[src/rtl/icache_refill_ctrl.sv]
// Miss-handling controller for an 8-line direct-mapped I-cache: lookup, 4-beat refill, line write.
// Optional critical-word-first beat ordering is enabled by defining ICACHE_CWF_EN.
module icache_refill_ctrl #(
   parameter int unsigned CNT_W = 16
) (
   input  logic             clk_i,
   input  logic             rst_ni,
   input  logic             fetch_req_i,
   input  logic [31:0]      fetch_addr_i,
   output logic             fetch_ready_o,
   output logic             fetch_done_o,
   output logic [31:0]      cache_addr_o,
   input  logic             cache_hit_i,
   output logic             fill_we_o,
   output logic [127:0]     fill_data_o,
   output logic             mem_req_o,
   output logic [31:0]      mem_addr_o,
   input  logic             mem_ack_i,
   input  logic [31:0]      mem_rdata_i,
   output logic [CNT_W-1:0] miss_count_o
);

   typedef enum logic [2:0] {StIdle, StLookup, StCheck, StRefill, StWrite} state_e;

   state_e             state_q, state_d;
   logic [31:0]        cache_addr_q, cache_addr_d;
   logic [127:0]       fill_data_q, fill_data_d;
   logic [1:0]         beat_q, beat_d;
   logic [1:0]         nbeats_q, nbeats_d;
   logic [CNT_W-1:0]   miss_q, miss_d;
   logic [1:0]         first_beat;

`ifdef ICACHE_CWF_EN
   assign first_beat = cache_addr_q[3:2];
`else
   assign first_beat = 2'd0;
`endif

   always_ff @(posedge clk_i or negedge rst_ni) begin
      if (!rst_ni) begin
         state_q      <= StIdle;
         cache_addr_q <= '0;
         fill_data_q  <= '0;
         beat_q       <= '0;
         nbeats_q     <= '0;
         miss_q       <= '0;
      end else begin
         state_q      <= state_d;
         cache_addr_q <= cache_addr_d;
         fill_data_q  <= fill_data_d;
         beat_q       <= beat_d;
         nbeats_q     <= nbeats_d;
         miss_q       <= miss_d;
      end
   end

   always_comb begin
      state_d      = state_q;
      cache_addr_d = cache_addr_q;
      fill_data_d  = fill_data_q;
      beat_d       = beat_q;
      nbeats_d     = nbeats_q;
      miss_d       = miss_q;
      unique case (state_q)
         StIdle: begin
            if (fetch_req_i) begin
               cache_addr_d = fetch_addr_i;
               state_d      = StLookup;
            end
         end
         StLookup: state_d = StCheck;
         StCheck: begin
            if (cache_hit_i) begin
               state_d = StIdle;
            end else begin
               if (miss_q != {CNT_W{1'b1}}) miss_d = miss_q + 1'b1;
               beat_d   = first_beat;
               nbeats_d = 2'd0;
               state_d  = StRefill;
            end
         end
         StRefill: begin
            if (mem_ack_i) begin
               fill_data_d[32*beat_q +: 32] = mem_rdata_i;
               beat_d   = beat_q + 2'd1;
               nbeats_d = nbeats_q + 2'd1;
               if (nbeats_q == 2'd3) state_d = StWrite;
            end
         end
         StWrite: state_d = StLookup;
         default: state_d = StIdle;
      endcase
   end

   // Outputs decode straight from state so an async reset drops them at once.
   assign fetch_ready_o = (state_q == StIdle) && rst_ni;
   assign fetch_done_o  = (state_q == StCheck) && cache_hit_i;
   assign fill_we_o     = (state_q == StWrite);
   assign mem_req_o     = (state_q == StRefill);
   assign mem_addr_o    = mem_req_o ? {cache_addr_q[31:4], beat_q, 2'b00} : 32'h0;
   assign cache_addr_o  = cache_addr_q;
   assign fill_data_o   = fill_data_q;
   assign miss_count_o  = miss_q;

endmodule

[config.mk]
export PLATFORM = asap7
export DESIGN_NAME = icache_refill_ctrl
export DESIGN_NICKNAME = d
export VERILOG_FILES = /design/src/rtl/icache_refill_ctrl.sv
export SDC_FILE = /design/constraint.sdc
export NUM_CORES = 1
export LEC_CHECK = 0
export ABC_AREA = 1
export BUFFER_PORTS_ARGS = -buffer_cell BUFx2_ASAP7_75t_R
export CAP_MARGIN = 15
export CORE_MARGIN = 1.5
export CORE_UTILIZATION = 40
export CORNER = WC
export DETAILED_ROUTE_END_ITERATION = 16
export HOLD_SLACK_MARGIN = 2.0
export PLACE_DENSITY = 0.67
export SLEW_MARGIN = 25
export SYNTH_ARGS = -nofsm -noshare
export SYNTH_HDL_FRONTEND = slang
export SYNTH_SLANG_ARGS = --single-unit
[constraint.sdc]
# times in ps, capacitances in fF
create_clock -name clk_i -period 430 [get_ports clk_i]
set_input_delay 21.5 -clock clk_i [delete_from_list [all_inputs] [get_ports clk_i]]
set_output_delay 21.5 -clock clk_i [all_outputs]
set_load 2 [all_outputs]
-- After elaboration in Yosys (flattened, before gate mapping)
Index checks and enable logic that the tools add are counted.
Widths: inputs -> output; s select.
- $add $sub $neg: 4
- $mul: 0
- divide/modulo/power cells: 0
- magnitude comparators: 0
- equal/unequal tests: 10
- shifts and indexed selects: 2
- multiplexer cells: 12
- bitwise operators: 1
- reductions and logical operators: 9
- operators by type and width (operator ; count):
    $bwmux 128 ; 1
    $shift 32x34->128 const A ; 1
    $shiftx 32x34->128 ; 1
    $neg 7->34 ; 1
    $mux 32 ; 1
    $add 16x1->16 const B ; 1
    $ne 16x16->1 const B ; 1
    $pmux 3 s5 ; 1
    $mux 3 ; 3
    $reduce_and 3->1 ; 3
    $mux 2 ; 4
    $pmux 2 s2 ; 2
    $eq 3x2->1 const B ; 2
    $add 2x1->2 const B ; 2
    $ne 2x1->1 const B ; 2
    $ne 2x2->1 const B ; 2
    $reduce_and 2->1 ; 2
    $eq 3x1->1 const B ; 1
    $eq 3x3->1 const B ; 1
    $logic_not 3->1 ; 1
    $eq 2x2->1 const B ; 1
    $logic_and 1x1->1 ; 2
    $reduce_bool 2->1 ; 1
    $not 1->1 ; 1
- register bits: 183
- bits in latches: 0
- memory bits (writable): 0
- ROM bits: 0
- input bits: 69
- word-level logic and storage cells: 44
- memories kept: 0

-- Logic depth before layout (Yosys ltp)
- depth after elaboration: 4
- gate-level depth with buffers: 9
- depth with buffers taken out: 7

-- Worst setup path before layout
No wires, ideal clock.
- kind: reg2reg
- from: reg state_q[1]
- to: reg fill_data_q[110], in the netlist fill_data_o[110]
- setup time: 33.9 ps
- arrival: 383.8 ps
- path slack: 12.3 ps
- stages on the path, launching flop included: 10
- path buffers: 2
- clock period less this slack: 417.7 ps
- cell sequence: DFFASRHQNx1 > INVx4 > NAND2x2 > NOR2x2 > BUFx6f > NAND2x2 > NOR2x2 > BUFx12f > NOR2x1 > AO21x2
- word-level cells in the longest chain between the ends: 2
- RTL lines (what ; RTL line ; source):
    start: declaration ; 25 ; state_e state_q, state_d;
    start signal: assignment ; 41 ; state_q <= StIdle;
    start signal: assignment ; 48 ; state_q <= state_d;
    $eq 3x2->1 ; 64 ; unique case (state_q)
    $reduce_and 2->1 (no source line) ; - ;
    end signal: assignment ; 50 ; fill_data_q <= fill_data_d;
    end: declaration ; 27 ; logic [127:0] fill_data_q, fill_data_d;
No other way between the ends.
A chain may end at the register's enable or synchronous reset.

-- Final worst setup path
- from: reg state_q[1]
- to: reg fill_data_q[56], in the netlist fill_data_o[56]
The elaborated chain is that of the path after synthesis.

==> results.json <==
{
  "syn_area_per_cell_um2": 0.141,
  "timing.rr.end": "fill_data_o[56]",
  "grt_max_degree": 68,
  "grt.m4_usage_pct": 4.40,
  "finalClockSkew_ps": 9.53,
  "slew_headroom_pct": 36.4,
  "post_route_cells_drive_above_1_share_pct": 44.1,
  "ys_warn_count": 1,
  "clock_sinks": 183,
  "reg2reg_depth": 9,
  "m2Wirelength_mm": 1.20,
  "irDropWorstVdd_mv": 2.91,
  "dr_total_vias": 10500,
  "grt_usage_pct": 9.11,
  "dpl.hpwl_mm": 2.26,
  "cts_buffer_depth": 2,
  "slowest_stage": "DFFASRHQNx1",
  "crit_arrival_ps": 571,
  "wire_per_inst_um": 1.89,
  "die_width_um": 20.9,
  "totalNegativeSetupSlack_ps": -827,
  "yosysSeqAreaShare_pct": 54.4,
  "grt_pass1_vias": 9819,
  "crit_fanout": 44,
  "holdWs_ps": 7.70,
  "multi_input_area_um2": 45.9,
  "path_cells": "INVx4 > NAND2x2 > NOR2x2 > BUFx2 > AND3x1 > BUFx8 > NOR2x1 > AO21x1 > BUFx2",
  "mostFrequentLayoutCells": "BUFx2, INVx1, DFFASRHQNx1, TIEHIx1, NOR2x1",
  "r2r_setup_slack_ps": -25,
  "final_nets": 1706,
  "htreeDepth": 4,
  "startpoint_type": "flip-flop",
  "syn_inst": 904,
  "worstSkewPairLatency_ps": 127,
  "cp_data_required_time_ps": 546,
  "area_growth_pct": 45.3,
  "setup_ws_ps": -25.2,
  "crit_type": "flip-flop to flip-flop",
  "grt.busiest_layer": "M2",
  "cts_made_buffers": 17,
  "num_rows": 65,
  "dr_wl_m4_um": 470,
  "final_common_cell": "BUFx2",
  "start_util_pct": 40.8,
  "numPortBuffers": 278,
  "holdPathStages": 5,
  "synth_area_um2": 128,
  "period_share_pct": 106,
  "failed_checks": "negative setup slack",
  "period_minus_slack_ps": 455,
  "startpoint": "state_q[1]",
  "routed_wl_mm": 3.37,
  "grt_pass1_wl_mm": 5.13,
  "rsz0062_at_grt": "true",
  "n_fill_cell": 1615,
  "cpMostUsedCell": "BUFx2",
  "fin_util_pct": 59.3,
  "root_buffer": "BUFx4",
  "antenna_cells": 0,
  "maxCapViolCount": 0,
  "worst_setup_path_end_kind": "flip-flop",
  "dr_wl_m3_mm": 1.59,
  "drtAntennaViolNets": 0,
  "core-area_um2": 313,
  "hold_viol_final": 0,
  "setup_violations": 48,
  "hold_class": "primary input to flip-flop",
  "m2_usage_pct": 20.3,
  "status": "complete, but fails checks",
  "max_freq_ghz": 2.20,
  "post-route-drc-count": 0,
  "reg2reg_from": "state_q[1]",
  "via_per_inst": 5.90,
  "m3_usage_pct": 17.8,
  "die-area_um2": 435,
  "place_inst": 1488,
  "place_congestion": 0.571,
  "drv_slew": 0,
  "ys_ff_latch": 183,
  "worst_pin_slew_ps": 204,
  "seqCellArea_um2": 69.4,
  "final_cells": 1780,
  "synth_cell_type_count": 27,
  "io_pins": 281,
  "drtIter0Drc": 180,
  "cts_tree": "done",
  "crit_path_max_incr_delay_ps": 112,
  "drt-pass1-iter-count": 5,
  "die_h_um": 20.9,
  "p_leak_nw": 1920,
  "globalRouteOverflowTotal": 0,
  "endpoint": "fill_data_o[56]",
  "total_power_w": 0.00216,
  "path_clk_slew_ps": 28,
  "powerDensity_nw_per_um2": 11600
}
-- cell type report --
cell class	count	area share, %
tie cells	185	4.36
well taps	130	2.04
inverters	193	4.58
repair buffers	571	23.9
multi-input cells	486	24.8
clock inverters	11	0.684
flip-flops and latches	183	37.4
clock buffers	21	2.23
-- critical path: cells and delay by family, from the launching register on --
family	cells	cell delay, ps
buffers and inverters	4	161
and+or+nand+nor	4	123
DFF	1	112
AOI/OAI and AO/OA	1	36
-- cells by family after synthesis --
| kind of cell | share of synthesized area, % |
|---|---|
| XOR/XNOR | 0.628 |
| AND/OR/NAND/NOR | 20.9 |
| buffers and inverters | 10.0 |
| flip-flops | 54.4 |
| AO/OA/AOI/OAI | 14.0 |
| other | 0.0686 |
-- registers in the layout, summed over array words and instances (netlist names) --
name,flops
state_q,3
nbeats_q,2
miss_count_o,16
fill_data_o,128
cache_addr_o,32
beat_q,2
-- layer usage --
layer	up-vias	share of wire (%)
M2	5611	36
M1	3976	-
M3	770	47
M4	152	14
M5	0	3.4
M6	0	0
M7	-	0
-- power breakdown --
group / total (W) / internal, W / switching, W
Clock: 0.000323 / 0.000167 / 0.000156
Combinational: 0.00103 / 0.000532 / 0.000493
Sequential: 0.000807 / 0.000668 / 0.000138
Total: 0.00216 / 0.00137 / 0.000787
-- cells in the mapped netlist (all sizes together) --
| library cell | number | area [um^2] |
|---|---|---|
| BUF | 40 | 4.30 |
| TIELO | 1 | 0.0437 |
| INV | 193 | 8.50 |
| AOI21 | 13 | 1.52 |
| OAI21 | 7 | 0.816 |
| AND3 | 8 | 0.700 |
| XOR2 | 5 | 0.802 |
| OA21 | 35 | 3.57 |
| OR3 | 3 | 0.262 |
| NOR3 | 4 | 0.642 |
| DFFASRHQN | 183 | 69.4 |
| NOR2 | 164 | 14.5 |
| TIEHI | 1 | 0.0437 |
| NAND2 | 70 | 6.30 |
| AND2 | 40 | 3.50 |
| AO21 | 132 | 12.0 |
| NAND3 | 5 | 0.802 |
-- how the worst min path moves through the flow --
stage	from	endpoint
final	fetch_addr_i[11]	cache_addr_o[11]
after global routing	fetch_addr_i[11]	cache_addr_o[11]
after global placement	rst_ni	miss_count_o[11]
after CTS	fetch_addr_i[10]	cache_addr_o[10]
after detailed placement	rst_ni	miss_count_o[10]
after floorplan	rst_ni	beat_q[0]
-- metrics by stage --
stage | area, um^2 | setup WS [ps]
global placement | 159 | 15.2
global route | 185 | -36.6
finish | 185 | -25.2
detailed placement | 159 | 3.71
CTS | 182 | -24.4
floorplan | 136 | 12.3
-- timing repair --
item | in CTS | in global routing
endpoints found under the hold margin | 245 | 4
cloned | 0 | 4
setup buffers | 2 | 11
hold buffers | 239 | 4
endpoints found under the setup margin | 37 | 145
pin swaps | 0 | 2
Note: power is estimated with default switching activity, not from simulation.
